The PDK used here is IHP SG13G2 with a modified .lib file: the timing, capacitance and power values were changed, while the .lef, .gds and wire RC files are unchanged. All results below are for the modified .lib, and differ from what the original PDK gives.

### config.mk
export PLATFORM = ihp-sg13g2
export DESIGN_NAME = uart_tx_wb
export DESIGN_NICKNAME = d
export VERILOG_FILES = /design/src/rtl/uart_pkg.sv /design/src/rtl/uart_baud_counter.sv /design/src/rtl/uart_tx_wb.sv
export SDC_FILE = /design/constraint.sdc
export NUM_CORES = 1
export LEC_CHECK = 0
export BUFFER_PORTS_ARGS = -buffer_cell sg13g2_buf_4
export CORE_MARGIN = 22
export CORE_UTILIZATION = 30
export DETAILED_ROUTE_END_ITERATION = 16
export LIB_FILES = /design/modified/sg13g2_stdcell_typ_1p20V_25C.lib
export RECOVER_POWER = 100
export SLEW_MARGIN = 5
export SYNTH_ARGS = -nofsm -noshare
export SYNTH_HDL_FRONTEND = slang
export SYNTH_SLANG_ARGS = --single-unit
### constraint.sdc
create_clock -name clk_i -period 1.4 [get_ports clk_i]
set_input_delay 0.07 -clock clk_i [delete_from_list [all_inputs] [get_ports clk_i]]
set_output_delay 0.07 -clock clk_i [all_outputs]
set_load 0.02 [all_outputs]
### src/rtl/uart_pkg.sv
// uart_pkg: shared types and constants for the UART transmitter.
//   uart_tx_state_t : transmitter frame state
//   UART_DATA_BITS  : payload bits per frame
package uart_pkg;

  typedef enum logic [1:0] {
    IDLE  = 2'd0,
    START = 2'd1,
    DATA  = 2'd2,
    STOP  = 2'd3
  } uart_tx_state_t;

  localparam int UART_DATA_BITS = 8;

endpackage

### src/rtl/uart_baud_counter.sv
// uart_baud_counter: divides clk_i into UART bit periods.
//   clk_i      : system clock
//   rst_i      : asynchronous active-high reset
//   clear_i    : restart the bit period (counter to 0)
//   enable_i   : count while high
//   bit_tick_o : high on the last cycle of each bit period
module uart_baud_counter #(
  parameter int CLKS_PER_BIT = 868
) (
  input  logic clk_i,
  input  logic rst_i,
  input  logic clear_i,
  input  logic enable_i,
  output logic bit_tick_o
);

  localparam int CNT_W = (CLKS_PER_BIT > 1) ? $clog2(CLKS_PER_BIT) : 1;
  localparam logic [CNT_W-1:0] CNT_LAST = CNT_W'(CLKS_PER_BIT - 1);

  if (CLKS_PER_BIT < 2) begin : g_bad_cpb
    $error("uart_baud_counter: CLKS_PER_BIT must be >= 2");
  end

  logic [CNT_W-1:0] r_cnt;

  assign bit_tick_o = enable_i && (r_cnt == CNT_LAST);

  always_ff @(posedge clk_i or posedge rst_i) begin
    if (rst_i) begin
      r_cnt <= '0;
    end else if (clear_i) begin
      r_cnt <= '0;
    end else if (enable_i) begin
      r_cnt <= (r_cnt == CNT_LAST) ? '0 : r_cnt + 1'b1;
    end
  end

endmodule

### src/rtl/uart_tx_wb.sv
// uart_tx_wb: 8N1/8N2 UART transmitter behind a Wishbone pipelined device port.
//   clk_i   : system clock
//   rst_i   : asynchronous active-high reset
//   cyc_i   : Wishbone cycle valid
//   stb_i   : Wishbone strobe
//   dat_i   : byte to transmit
//   stall_o : holding register full while a request is presented
//   ack_o   : one-cycle ack, the cycle after each accept
//   tx_o    : serial line, idle high
//   busy_o  : a byte is held or a frame is in progress
// A one-entry holding register accepts the next byte while the current frame
// shifts, so consecutive frames run without an idle gap.
module uart_tx_wb
  import uart_pkg::*;
#(
  parameter int CLKS_PER_BIT = 868,
  parameter int STOP_BITS    = 1
) (
  input  logic       clk_i,
  input  logic       rst_i,
  input  logic       cyc_i,
  input  logic       stb_i,
  input  logic [7:0] dat_i,
  output logic       stall_o,
  output logic       ack_o,
  output logic       tx_o,
  output logic       busy_o
);

  if (CLKS_PER_BIT < 2) begin : g_bad_cpb
    $error("uart_tx_wb: CLKS_PER_BIT must be >= 2");
  end
  if ((STOP_BITS != 1) && (STOP_BITS != 2)) begin : g_bad_stop
    $error("uart_tx_wb: STOP_BITS must be 1 or 2");
  end

  localparam logic [2:0] BIT_LAST  = 3'(UART_DATA_BITS - 1);
  localparam logic       STOP_LAST = 1'(STOP_BITS - 1);

  uart_tx_state_t r_state, w_state_next;
  logic [7:0] r_shift, w_shift_next;
  logic [2:0] r_bit_cnt, w_bit_cnt_next;
  logic       r_stop_cnt, w_stop_cnt_next;
  logic [7:0] r_hold;
  logic       r_hold_valid;
  logic       r_ack;
  logic       r_tx, w_tx_next;
  logic       w_accept;
  logic       w_load;
  logic       w_baud_clear;
  logic       w_baud_en;
  logic       w_bit_tick;

  // Stall comes from the registered hold flag, so an accept can never
  // coincide with the FSM emptying the holding register.
  assign stall_o  = cyc_i & stb_i & r_hold_valid;
  assign w_accept = cyc_i & stb_i & ~r_hold_valid;
  assign ack_o    = r_ack;
  assign tx_o     = r_tx;
  assign busy_o   = r_hold_valid | (r_state != IDLE);

  assign w_baud_en = (r_state != IDLE);

  uart_baud_counter #(
    .CLKS_PER_BIT(CLKS_PER_BIT)
  ) u_baud (
    .clk_i     (clk_i),
    .rst_i     (rst_i),
    .clear_i   (w_baud_clear),
    .enable_i  (w_baud_en),
    .bit_tick_o(w_bit_tick)
  );

  always_ff @(posedge clk_i or posedge rst_i) begin
    if (rst_i) begin
      r_hold       <= '0;
      r_hold_valid <= 1'b0;
      r_ack        <= 1'b0;
    end else begin
      r_ack <= w_accept;
      if (w_accept) begin
        r_hold       <= dat_i;
        r_hold_valid <= 1'b1;
      end else if (w_load) begin
        r_hold_valid <= 1'b0;
      end
    end
  end

  always_ff @(posedge clk_i or posedge rst_i) begin
    if (rst_i) begin
      r_state    <= IDLE;
      r_shift    <= '0;
      r_bit_cnt  <= '0;
      r_stop_cnt <= 1'b0;
      r_tx       <= 1'b1;
    end else begin
      r_state    <= w_state_next;
      r_shift    <= w_shift_next;
      r_bit_cnt  <= w_bit_cnt_next;
      r_stop_cnt <= w_stop_cnt_next;
      r_tx       <= w_tx_next;
    end
  end

  // tx is registered from the next-state view, so the line changes on the
  // same edge the FSM enters the corresponding bit.
  always_comb begin
    w_state_next    = r_state;
    w_shift_next    = r_shift;
    w_bit_cnt_next  = r_bit_cnt;
    w_stop_cnt_next = r_stop_cnt;
    w_tx_next       = r_tx;
    w_load          = 1'b0;
    w_baud_clear    = 1'b0;

    case (r_state)
      IDLE: begin
        w_tx_next = 1'b1;
        if (r_hold_valid) begin
          w_load          = 1'b1;
          w_baud_clear    = 1'b1;
          w_shift_next    = r_hold;
          w_bit_cnt_next  = '0;
          w_stop_cnt_next = 1'b0;
          w_state_next    = START;
          w_tx_next       = 1'b0;
        end
      end

      START: begin
        if (w_bit_tick) begin
          w_state_next = DATA;
          w_tx_next    = r_shift[0];
        end
      end

      DATA: begin
        if (w_bit_tick) begin
          if (r_bit_cnt == BIT_LAST) begin
            w_state_next    = STOP;
            w_stop_cnt_next = 1'b0;
            w_tx_next       = 1'b1;
          end else begin
            w_shift_next   = {1'b0, r_shift[7:1]};
            w_bit_cnt_next = r_bit_cnt + 3'd1;
            w_tx_next      = r_shift[1];
          end
        end
      end

      STOP: begin
        if (w_bit_tick) begin
          if (r_stop_cnt == STOP_LAST) begin
            if (r_hold_valid) begin
              // Chain straight into the next start bit.
              w_load          = 1'b1;
              w_baud_clear    = 1'b1;
              w_shift_next    = r_hold;
              w_bit_cnt_next  = '0;
              w_stop_cnt_next = 1'b0;
              w_state_next    = START;
              w_tx_next       = 1'b0;
            end else begin
              w_state_next = IDLE;
              w_tx_next    = 1'b1;
            end
          end else begin
            w_stop_cnt_next = 1'b1;
          end
        end
      end

      default: begin
        w_state_next = IDLE;
        w_tx_next    = 1'b1;
      end
    endcase
  end

endmodule
### ihp-sg13g2_excerpts/config.mk
# Excerpt of ihp-sg13g2/config.mk
# The design's config.mk overrides what is set with ?=.
export DONT_USE_CELLS += \
sg13g2_lgcp_1 \
sg13g2_sighold \
sg13g2_slgcp_1 \
sg13g2_dfrbp_2
export IO_PLACER_V ?= Metal2
export IO_PLACER_H ?= Metal3
export MIN_ROUTING_LAYER    ?= Metal2
export MAX_ROUTING_LAYER    ?= Metal5
### ihp-sg13g2_excerpts/tech.lef
# Excerpt of ihp-sg13g2/lef/sg13g2_tech.lef
LAYER Metal2
  TYPE ROUTING ;
  DIRECTION VERTICAL ;
  PITCH 0.48 ;
  WIDTH 0.20 ;
END Metal2
LAYER Metal3
  TYPE ROUTING ;
  DIRECTION HORIZONTAL ;
  PITCH 0.42 ;
  WIDTH 0.20 ;
END Metal3
LAYER Metal4
  TYPE ROUTING ;
  DIRECTION VERTICAL ;
  PITCH 0.48 ;
  WIDTH 0.20 ;
END Metal4
LAYER Metal5
  TYPE ROUTING ;
  DIRECTION HORIZONTAL ;
  PITCH 0.42 ;
  WIDTH 0.20 ;
END Metal5
# Excerpt of ihp-sg13g2/lef/sg13g2_stdcell.lef
SITE CoreSite
  CLASS CORE ;
  SIZE 0.48 BY 3.78 ;
END CoreSite
### ihp-sg13g2_excerpts/setRC.tcl
# Excerpt of ihp-sg13g2/setRC.tcl
# Resistance in kohm and capacitance in pF, per um of wire. Final timing uses extracted values instead.
set_layer_rc -layer Metal2 -resistance 2.53519E-03 -capacitance 1.69121E-04
set_layer_rc -layer Metal3 -resistance 1.54329E-03 -capacitance 1.82832E-04
set_layer_rc -layer Metal4 -resistance 6.31424E-04 -capacitance 1.66454E-04
set_layer_rc -layer Metal5 -resistance 6.84051E-04 -capacitance 8.57431E-05
set_wire_rc -signal -resistance 2.07259E-03 -capacitance 1.73072E-04
set_wire_rc -clock -resistance 2.48603E-03 -capacitance 1.44812E-04
### ihp-sg13g2_excerpts/modified/cells.lib
/* modified .lib: these are not the original PDK's values */
/* Excerpt of the modified library that the flow read. It holds, for a selection of cell families,
   the type with the most total area after synthesis. It also covers part of the worst setup path
   after layout. Delay tables are given for some arcs of that path, cut to the rows and columns near
   its slews and loads. Where several tables fit an arc's edges, the slowest sets its delay; tables
   that set no delay on this path are left out. Further tables are examples, with their first few
   index points only. Other cells, attributes and tables are omitted. */
/* /design/modified/sg13g2_stdcell_typ_1p20V_25C.lib (modified) */
library (sg13g2_stdcell_typ_1p20V_25C) {
  delay_model : table_lookup;
  capacitive_load_unit (1,pf);
  leakage_power_unit : "1pW";
  time_unit : "1ns";
  voltage_unit : "1V";
  input_threshold_pct_fall : 50;
  input_threshold_pct_rise : 50;
  nom_voltage : 1.2;
  output_threshold_pct_fall : 50;
  output_threshold_pct_rise : 50;
  slew_lower_threshold_pct_fall : 20;
  slew_lower_threshold_pct_rise : 20;
  slew_upper_threshold_pct_fall : 80;
  slew_upper_threshold_pct_rise : 80;
  power_lut_template (POWER_7x7ds1) {
    variable_1 : input_transition_time;
    variable_2 : total_output_net_capacitance;
  }
  lu_table_template (TIMING_DELAY_7x7ds1) {
    variable_1 : input_net_transition;
    variable_2 : total_output_net_capacitance;
  }
  power_lut_template (passive_POWER_7x1ds1) {
    variable_1 : input_transition_time;
  }
  cell (sg13g2_a21oi_2) {
    area : 14.5152;
    pin (Y) {
      direction : "output";
      function : "!((A1*A2)+B1)";
      timing () {
        related_pin : "A1";
        timing_sense : negative_unate;
        timing_type : combinational;
        cell_rise (TIMING_DELAY_7x7ds1) {
          index_1 ("0.0186, 0.0966, 0.174");
          index_2 ("0.001, 0.0468");
          values ( \
            "0.0785481, 0.328477", \
            "0.123828, 0.388043", \
            "0.147641, 0.437959" \
          );
        }
      }
    }
    pin (A1) {
      direction : "input";
      capacitance : 0.00546426;
    }
    pin (A2) {
      direction : "input";
      capacitance : 0.00571546;
    }
    pin (B1) {
      direction : "input";
      capacitance : 0.0053017;
    }
  }
  cell (sg13g2_a221oi_1) {
    area : 14.5152;
    cell_leakage_power : 161.013;
    pin (Y) {
      direction : "output";
      function : "!((A1*A2)+(B1*B2)+C1)";
    }
    pin (A1) {
      direction : "input";
      capacitance : 0.00278856;
    }
    pin (A2) {
      direction : "input";
      capacitance : 0.00282232;
    }
    pin (B1) {
      direction : "input";
      capacitance : 0.00274906;
    }
    pin (B2) {
      direction : "input";
      capacitance : 0.00283935;
    }
    pin (C1) {
      direction : "input";
      capacitance : 0.00268455;
    }
  }
  cell (sg13g2_and4_1) {
    area : 14.5152;
    cell_leakage_power : 211.154;
    pin (X) {
      direction : "output";
      function : "(A*B*C*D)";
      timing () {
        related_pin : "A";
        timing_sense : positive_unate;
        timing_type : combinational;
        cell_rise (TIMING_DELAY_7x7ds1) {
          index_1 ("0.0186, 0.0966");
          index_2 ("0.001, 0.0234, 0.039");
          values ( \
            "0.143367, 0.247779, 0.305195", \
            "0.181264, 0.28654, 0.343854" \
          );
        }
      }
    }
    pin (A) {
      direction : "input";
      capacitance : 0.00172993;
    }
    pin (B) {
      direction : "input";
      capacitance : 0.00182193;
    }
    pin (C) {
      direction : "input";
      capacitance : 0.00181857;
    }
    pin (D) {
      direction : "input";
      capacitance : 0.00182438;
    }
  }
  cell (sg13g2_buf_2) {
    area : 9.072;
    pin (X) {
      direction : "output";
      function : "A";
      timing () {
        related_pin : "A";
        timing_sense : positive_unate;
        timing_type : combinational;
        cell_fall (TIMING_DELAY_7x7ds1) {
          index_1 ("0.0966, 0.174, 0.3294, 0.6408");
          index_2 ("0.001, 0.0468");
          values ( \
            "0.119714, 0.196983", \
            "0.149054, 0.228666", \
            "0.190446, 0.27591", \
            "0.246454, 0.342621" \
          );
        }
      }
    }
    pin (A) {
      direction : "input";
      capacitance : 0.00193825;
    }
  }
  cell (sg13g2_buf_8) {
    area : 23.5872;
    cell_leakage_power : 1032.11;
    pin (X) {
      direction : "output";
      function : "A";
    }
    pin (A) {
      direction : "input";
      capacitance : 0.00633868;
    }
  }
  cell (sg13g2_dfrbpq_1) {
    area : 48.9888;
    cell_leakage_power : 602.409;
    pin (Q) {
      direction : "output";
      function : "IQ";
      timing () {
        related_pin : "CLK";
        timing_sense : non_unate;
        timing_type : rising_edge;
        cell_rise (TIMING_DELAY_7x7ds1) {
          index_1 ("0.0186, 0.0966");
          index_2 ("0.001, 0.0234");
          values ( \
            "0.201642, 0.285807", \
            "0.250109, 0.335016" \
          );
        }
      }
    }
    pin (CLK) {
      direction : "input";
      capacitance : 0.00268659;
      internal_power () {
        rise_power (passive_POWER_7x1ds1) {
          index_1 ("0.0186, 0.0966, 0.174");
          values ( \
            "0.00629668, 0.00607648, 0.00609153" \
          );
        }
      }
    }
    pin (D) {
      direction : "input";
      capacitance : 0.00137703;
    }
    pin (RESET_B) {
      direction : "input";
      capacitance : 0.00493406;
    }
    ff (IQ,IQN) {
      clear : "RESET_B'";
      clocked_on : "CLK";
      next_state : "D";
    }
  }
  cell (sg13g2_inv_1) {
    area : 5.4432;
    cell_leakage_power : 81.2741;
    pin (Y) {
      direction : "output";
      function : "!(A)";
      timing () {
        related_pin : "A";
        timing_sense : negative_unate;
        timing_type : combinational;
        cell_rise (TIMING_DELAY_7x7ds1) {
          index_1 ("0.0186, 0.0966, 0.174");
          index_2 ("0.001, 0.0234");
          values ( \
            "0.0335205, 0.138382", \
            "0.0649284, 0.207628", \
            "0.0806187, 0.262479" \
          );
        }
      }
    }
    pin (A) {
      direction : "input";
      capacitance : 0.00260938;
    }
  }
  cell (sg13g2_mux2_1) {
    area : 18.144;
    cell_leakage_power : 251.266;
    pin (X) {
      direction : "output";
      function : "(!S*A0)+(S*A1)";
      timing () {
        related_pin : "S";
        timing_sense : negative_unate;
        timing_type : combinational;
        when : "(A0 * !A1)";
        cell_fall (TIMING_DELAY_7x7ds1) {
          index_1 ("0.0186, 0.0966");
          index_2 ("0.001, 0.0234, 0.039");
          values ( \
            "0.138607, 0.204684, 0.240811", \
            "0.171992, 0.237997, 0.274246" \
          );
        }
      }
      internal_power () {
        related_pin : "S";
        rise_power (POWER_7x7ds1) {
          index_1 ("0.0186, 0.0966");
          index_2 ("0.001, 0.0234, 0.039");
          values ( \
            "0.00535529, 0.00557985, 0.00559607", \
            "0.0053014, 0.00551457, 0.00554903" \
          );
        }
      }
    }
    pin (A0) {
      direction : "input";
      capacitance : 0.00241908;
    }
    pin (A1) {
      direction : "input";
      capacitance : 0.00250961;
    }
    pin (S) {
      direction : "input";
      capacitance : 0.00439377;
    }
  }
  cell (sg13g2_nand2_1) {
    area : 7.2576;
    cell_leakage_power : 97.4947;
    pin (Y) {
      direction : "output";
      function : "!(A*B)";
    }
    pin (A) {
      direction : "input";
      capacitance : 0.00251076;
    }
    pin (B) {
      direction : "input";
      capacitance : 0.00259096;
    }
  }
  cell (sg13g2_nand4_1) {
    area : 10.8864;
    pin (Y) {
      direction : "output";
      function : "!(A*B*C*D)";
      timing () {
        related_pin : "D";
        timing_sense : negative_unate;
        timing_type : combinational;
        cell_fall (TIMING_DELAY_7x7ds1) {
          index_1 ("0.0186, 0.0966, 0.174");
          index_2 ("0.001, 0.0234");
          values ( \
            "0.134389, 0.422642", \
            "0.176246, 0.469776", \
            "0.20493, 0.507766" \
          );
        }
      }
    }
    pin (A) {
      direction : "input";
      capacitance : 0.0024978;
    }
    pin (B) {
      direction : "input";
      capacitance : 0.002619;
    }
    pin (C) {
      direction : "input";
      capacitance : 0.00263529;
    }
    pin (D) {
      direction : "input";
      capacitance : 0.00260943;
    }
  }
  cell (sg13g2_nor2_1) {
    area : 7.2576;
    cell_leakage_power : 103.654;
    pin (Y) {
      direction : "output";
      function : "!(A+B)";
    }
    pin (A) {
      direction : "input";
      capacitance : 0.00310149;
    }
    pin (B) {
      direction : "input";
      capacitance : 0.00297744;
    }
  }
  cell (sg13g2_nor2b_2) {
    area : 12.7008;
    pin (Y) {
      direction : "output";
      function : "!(A+!B_N)";
      timing () {
        related_pin : "B_N";
        timing_sense : positive_unate;
        timing_type : combinational;
        cell_rise (TIMING_DELAY_7x7ds1) {
          index_1 ("0.0186, 0.0966, 0.174");
          index_2 ("0.001, 0.0468");
          values ( \
            "0.142974, 0.389447", \
            "0.212183, 0.458871", \
            "0.258131, 0.506262" \
          );
        }
      }
    }
    pin (A) {
      direction : "input";
      capacitance : 0.00578508;
    }
    pin (B_N) {
      direction : "input";
      capacitance : 0.00273408;
    }
  }
  cell (sg13g2_o21ai_1) {
    area : 9.072;
    cell_leakage_power : 138.038;
    pin (Y) {
      direction : "output";
      function : "!((A1+A2)*B1)";
      timing () {
        related_pin : "A1";
        timing_sense : negative_unate;
        timing_type : combinational;
        cell_rise (TIMING_DELAY_7x7ds1) {
          index_1 ("0.0186, 0.0966, 0.174");
          index_2 ("0.001, 0.0234, 0.039");
          values ( \
            "0.110957, 0.371221, 0.549433", \
            "0.158278, 0.425013, 0.603696", \
            "0.189047, 0.47105, 0.650386" \
          );
        }
      }
    }
    pin (A1) {
      direction : "input";
      capacitance : 0.00286582;
    }
    pin (A2) {
      direction : "input";
      capacitance : 0.00283951;
    }
    pin (B1) {
      direction : "input";
      capacitance : 0.00272819;
    }
  }
  cell (sg13g2_or4_1) {
    area : 14.5152;
    cell_leakage_power : 121.627;
    pin (X) {
      direction : "output";
      function : "(A+B+C+D)";
      timing () {
        related_pin : "A";
        timing_sense : positive_unate;
        timing_type : combinational;
        cell_rise (TIMING_DELAY_7x7ds1) {
          index_1 ("0.0186, 0.0966, 0.174");
          index_2 ("0.001, 0.0234, 0.039");
          values ( \
            "0.0938945, 0.190695, 0.252113", \
            "0.153776, 0.250364, 0.311802", \
            "0.195155, 0.29346, 0.354674" \
          );
        }
      }
    }
    pin (A) {
      direction : "input";
      capacitance : 0.00207028;
    }
    pin (B) {
      direction : "input";
      capacitance : 0.00199772;
    }
    pin (C) {
      direction : "input";
      capacitance : 0.00197151;
    }
    pin (D) {
      direction : "input";
      capacitance : 0.00190583;
    }
  }
  cell (sg13g2_xnor2_1) {
    area : 14.5152;
    cell_leakage_power : 329.156;
    pin (Y) {
      direction : "output";
      function : "!(A^B)";
      timing () {
        related_pin : "A";
        timing_sense : non_unate;
        timing_type : combinational;
        cell_rise (TIMING_DELAY_7x7ds1) {
          index_1 ("0.0186, 0.0966, 0.174");
          index_2 ("0.001, 0.0234");
          values ( \
            "0.069083, 0.236747", \
            "0.104061, 0.2776", \
            "0.12579, 0.312886" \
          );
        }
      }
      internal_power () {
        related_pin : "B";
        rise_power (POWER_7x7ds1) {
          index_1 ("0.0186, 0.0966, 0.174");
          index_2 ("0.001, 0.0234");
          values ( \
            "0.00501144, 0.00499061", \
            "0.00479901, 0.00489833", \
            "0.00480252, 0.00490711" \
          );
        }
      }
    }
    pin (A) {
      direction : "input";
      capacitance : 0.00416012;
    }
    pin (B) {
      direction : "input";
      capacitance : 0.00376535;
    }
  }
}
# results with the modified .lib
# == Yosys cells after proc, flatten, opt, wreduce, memory -nomap -nowiden ==
# Cells that the tools add are included.
# op_classes
n_bitwise,5
muxes,42
n_eq_ne,12
reduce_logical,10
n_addsub,2
# ops
operator,n
$mux 8,5
$mux 10,3
$pmux 8 s3,1
$mux 1,17
$mux 3,5
$mux 2,6
$add 10x1->10 const B,1
$eq 10x10->1 const B,1
$reduce_and 5->1,2
$pmux 3 s3,1
$ne 2x2->1 const B,4
$pmux 2 s4,1
$ne 2x1->1 const B,3
$reduce_and 6->1,1
$reduce_bool 2->1,3
$eq 2x2->1 const B,2
$pmux 1 s4,1
$reduce_and 4->1,1
$add 3x1->3 const B,1
$and 1x1->1,3
$eq 3x3->1 const B,1
$pmux 1 s3,1
$reduce_bool 3->1,1
$eq 2x1->1 const B,1
5 further kinds,5
# word_totals
out_inout_bits,4
register_bits,35
in_bits,12

# == Depth between registers and ports, before layout ==
# logic_depth
word_depth,6
mapped_depth,6
mapped_depth_nobuf,5

# == Modules after synthesis ==
# A second synthesis with hierarchy kept.
# hier_totals
cells_unflattened,164
hier_area_um2,3149.8
# by_module_without_submodules
module,n_inst,cells_per_inst,seq_area_each_um2,area_each_um2
uart_tx_wb,1,104,1175.7,2182.7
uart_baud_counter,1,60,489.9,967.1

# == Worst setup path after synthesis ==
# Ideal clock, no wire load.
# synth_timing
kind,reg2reg
startpoint,register u_baud.r_cnt[8]
endpoint,register r_shift[1]
slack_ns,-0.080
stages_incl_launch_ff,6
t_arrival_ns,1.323
path_buffers,1
required_time_ns,1.243
cell_sequence,dfrbpq_1 > nor2b_2 > nand4_1 > buf_4 > a21oi_2 > mux2_1
# synth_via
elab_chain_len,4
word_cells_on_any_way,5
classes_between,3 x eq/ne; 2 x reduce/logical
# synth_rtl
item,line,rtl
from (decl),uart_baud_counter.sv:24,logic [CNT_W-1:0] r_cnt;
from (signal assigned),uart_baud_counter.sv:34,r_cnt <= (r_cnt == CNT_LAST) ? '0 : r_cnt + 1'b1;
$eq 10x10->1 (*),uart_baud_counter.sv:26,assign bit_tick_o = enable_i && (r_cnt == CNT_LAST);
$logic_and 1x1->1 (*),uart_baud_counter.sv:26,
$ne 2x1->1 (no line),n/a,
$reduce_and 5->1 (no line) (*),n/a,
to (signal assigned),uart_tx_wb.sv:99,r_shift <= w_shift_next;
to (decl),uart_tx_wb.sv:41,"logic [7:0] r_shift, w_shift_next;"
# Every way passes the cells marked *; elsewhere a longest branch is shown, timed or not.
# A chain may end at the register's enable or synchronous reset.

# == Worst setup path after layout ==
# Ends and elaborated chain as after synthesis.

# == Cells and area after synthesis, for the excerpt's cell types ==
# synth_cell_usage
cell_type,n,area_um2
dfrbpq_1,34,1665.6
mux2_1,23,417.3
xnor2_1,7,101.6
nor2_1,13,94.3
nand2_1,11,79.8
o21ai_1,7,63.5
nand4_1,5,54.4
buf_8,2,47.2
nor2b_2,3,38.1
inv_1,6,32.7
a221oi_1,2,29.0
and4_1,2,29.0
or4_1,2,29.0
a21oi_2,1,14.5
buf_2,1,9.1
other types (15),36,366.5
all cells,155,3071.7

# == Slew, load and delay along the final worst setup path ==
# Extracted parasitics: loads include the wires, and delays are computed at the effective capacitance, not at the whole load.
# layout_launch
kind,reg2reg
launch_clock_arrival_ns,0.2673
# layout_arcs
cell_type,pins,edges,wire_delay_in_ns,input_slew_ns,fanout,load_pF,cell_delay_ns,t_out_ns
dfrbpq_1,CLK -> Q,rise -> rise,0.0000,0.0516,2,0.0090,0.2522,0.5195
nor2b_2,B_N -> Y,rise -> rise,0.0001,0.0595,2,0.0130,0.2440,0.7635
nand4_1,D -> Y,rise -> fall,0.0003,0.1338,1,0.0066,0.2647,1.0285
buf_2,A -> X,fall -> fall,0.0001,0.1866,3,0.0138,0.1747,1.2033
a21oi_2,A1 -> Y,fall -> rise,0.0001,0.0476,2,0.0126,0.1601,1.3636
buf_2,A -> X,rise -> rise,0.0001,0.1781,3,0.0190,0.1812,1.5448
mux2_1,S -> X,rise -> fall,0.0002,0.0660,1,0.0041,0.1680,1.7130
# layout_capture
t_arrival_ns,1.7130
required_time_ns,1.5240
slack_ns,-0.1891

# results with the modified .lib
==> flow_summary.json <==
{
  "gp_congestion": 0.480,
  "min_period_ns": 1.59,
  "syn_to_final_growth_pct": 40.4,
  "pwr-share-clk_pct": 34.3,
  "synth_area_per_cell_um2": 19.8,
  "grt-ovfl-total": 0,
  "switching_share_pct": 21.3,
  "seqPwrFrac_pct": 60.4,
  "numCtsBuffers": 9,
  "tap_cells": 0,
  "total_power_mw": 1.30,
  "final_area_um2": 4310,
  "synth_area_um2": 3070,
  "grt_pass1_wl_mm": 9.22,
  "p_leak_nw": 419,
  "multi_input_area_um2": 1350,
  "drv_slew": 0,
  "end_kind": "flop",
  "h-tree-depth": 3,
  "p_int_mw": 1.02,
  "r2r_start": "u_baud.r_cnt[8]$_DFFE_PP0P_",
  "violations": "setup timing",
  "yosysSeqAreaShare_pct": 54.2,
  "cts_tree": "done",
  "min_from": "dat_i[0]",
  "synth_area_leaders": "dfrbpq_1, mux2_1, xnor2_1",
  "startpoint": "u_baud.r_cnt[8]$_DFFE_PP0P_",
  "crit_arrival_ns": 1.71,
  "fillerInstances": 605,
  "r2r-end": "r_shift[1]$_DFFE_PP0P_",
  "crit_fanout": 3,
  "cp-start-kind": "flop",
  "post-synth-top-count-cell": "dfrbpq_1",
  "critPathKind": "reg2reg",
  "io_pins": 16,
  "synth.yosys.warnings": 1,
  "required_ns": 1.52,
  "hold_violations": 0,
  "r2r_setup_slack_ns": -0.19,
  "grt_pass1_vias": 1520,
  "die-area_um2": 21100,
  "drc": 0,
  "cts.clk_slew.worst_paths_ns": 0.05,
  "grt_use_total_pct": 3.91,
  "cts_root_buf": "buf_4",
  "core-area_um2": 9910,
  "grt_setup_unrepaired": "true",
  "ir_drop_uv": 2990,
  "synthTopCellsByCount": "dfrbpq_1, mux2_1, nor2_1",
  "diodes": 0,
  "drt-initial-drc-count": 66,
  "placed_area_um2": 3620,
  "setup_viol": 25,
  "fmax_mhz": 629,
  "synth_seq_cells": 34,
  "synthDominantCellAreaShare_pct": 54.2,
  "combPwrFrac_pct": 5.4,
  "vias_per_cell": 5.47,
  "whs_endpoint": "r_hold[0]$_DFFE_PP0P_",
  "clock_path_buffers": 2,
  "synthFlopType": "dfrbpq_1",
  "whs_path_depth": 2,
  "p_switching_mw": 0.277,
  "port_buffers": 15,
  "drv_fanout": 0,
  "rr_worst_depth": 6,
  "ant_nets": 0,
  "fin_setup_tns_ns": -3.07,
  "initial_utilization_pct": 31.0,
  "syn_nets": 167,
  "clock-sinks": 34,
  "clock_skew_ns": 0.00763,
  "max_cap_viol_count": 0,
  "dr_total_vias": 1417,
  "die_width_um": 145,
  "synth_top_area_cell": "dfrbpq_1",
  "synth_cell_type_count": 30,
  "layout_setup_ws_ns": -0.189,
  "syn_inst": 155,
  "wirelength_mm": 5.73,
  "nNetsFinal": 266,
  "post-route-period-util_pct": 114,
  "fp.dieH_um": 145,
  "num_rows": 26,
  "status": "finished with violations",
  "max-slew-margin-rel_pct": 80.4,
  "wire_per_inst_um": 22.1,
  "clock_latency_ns": 0.27,
  "grt_max_degree": 9,
  "hold_path.class": "in2reg",
  "dr.pass1.iters": 6,
  "antenna_found_initial": 0,
  "powerDensity_nw_per_um2": 302,
  "seq_area_um2": 1670,
  "dp_hpwl_mm": 3.93,
  "drive_gt1_share_pct": 30.1,
  "tightest_slew_ns": 0.492
}
-- flip-flops by register name (all words and copies together) (netlist names) --
name and cells:
u_baud.r_cnt 10, r_shift 8, ack_o 1, r_state 2, r_bit_cnt 3, r_hold 8
r_hold_valid 1, tx_o 1
-- cell type report --
class                   count  area share, %
multi-input cells         107           31.3
repair buffers             95           23.5
inverters                   7           1.18
clock buffers              16           5.22
flip-flops and latches     34           38.8
-- per-layer routing --
metal / vias up / wire length, µm / global-route usage (%)
Metal2: 617 / 2980 / 9.53
Metal5: - / 17 / 0
Metal1: 769 / - / -
Metal4: 2 / 208 / 0
Metal3: 29 / 2520 / 6.46
-- through the flow --
stage          util (%)  std cells  worst slack, ns  hold slack (ns)
6_report           43.5        259           -0.189           0.0209
4_1_cts            41.7        254          -0.0553          0.00829
2_1_floorplan         -        155          -0.0585            0.213
3_3_place_gp       36.5        219           -0.111            0.289
3_5_place_dp       36.5        219           -0.125            0.290
5_1_grt            43.5        259           -0.277          0.00274
-- timing repair --
action	in CTS	in global routing
endpoints found under the setup margin	24	26
pin swaps	14	16
setup buffers	15	3
hold buffers	5	2
endpoints found under the hold margin	5	2
gates resized for setup	20	23
-- power groups by stage --
stage                     registers, mW  logic, mW  clock network, mW
after CTS                         0.786     0.0696              0.461
after detailed placement          0.796     0.0640                  0
after global placement            0.797     0.0613                  0
after floorplan                   0.791     0.0418                  0
final                             0.785     0.0698              0.446
after global routing              0.789     0.0805              0.505
-- critical path, stage by stage (launching register included) --
cell and delay, ns:
dfrbpq_1 0.25, nor2b_2 0.24, nand4_1 0.26, buf_2 0.17
a21oi_2 0.16, buf_2 0.18, mux2_1 0.17
-- how the worst max path moves through the flow --
| stage | slack [ns] | to | cells past startpoint |
|---|---|---|---|
| 6_report | -0.19 | r_shift[1]$_DFFE_PP0P_ | 6 |
| 5_1_grt | -0.28 | r_shift[1]$_DFFE_PP0P_ | 6 |
| 4_1_cts | -0.06 | r_shift[1]$_DFFE_PP0P_ | 6 |
| 3_5_place_dp | -0.13 | u_baud.r_cnt[9]$_DFFE_PP0P_ | 6 |
| 3_3_place_gp | -0.11 | u_baud.r_cnt[9]$_DFFE_PP0P_ | 5 |
| 2_1_floorplan | -0.06 | r_shift[1]$_DFFE_PP0P_ | 5 |
-- cells by family after synthesis --
| kind of cell | synth area share [%] |
|---|---|
| buffers and inverters | 4.55 |
| and+or+nand+nor | 17.8 |
| AOI/OAI and AO/OA | 5.55 |
| DFF | 54.2 |
| xor gates and xnor gates | 4.25 |
| muxes | 13.6 |
-- layout by cell type (no fill, tap or decap), types with 3 or more instances in the layout --
master | synthesis | final
nand4_1 | 5 | 5
dfrbpq_2 | 0 | 5
nand3_1 | 6 | 6
dlygate4sd3_1 | 0 | 7
dfrbpq_1 | 34 | 29
mux2_1 | 23 | 23
xnor2_1 | 7 | 7
nor3_2 | 1 | 5
and2_1 | 3 | 3
nor2b_2 | 3 | 3
o21ai_1 | 7 | 7
nand2b_1 | 3 | 3
buf_8 | 2 | 6
nor2_1 | 13 | 7
buf_1 | 2 | 53
nand2_1 | 11 | 10
inv_1 | 6 | 6
buf_4 | 2 | 27
buf_2 | 1 | 16
nor2_2 | 2 | 8
No activity file was read; power rests on OpenSTA's default activity.
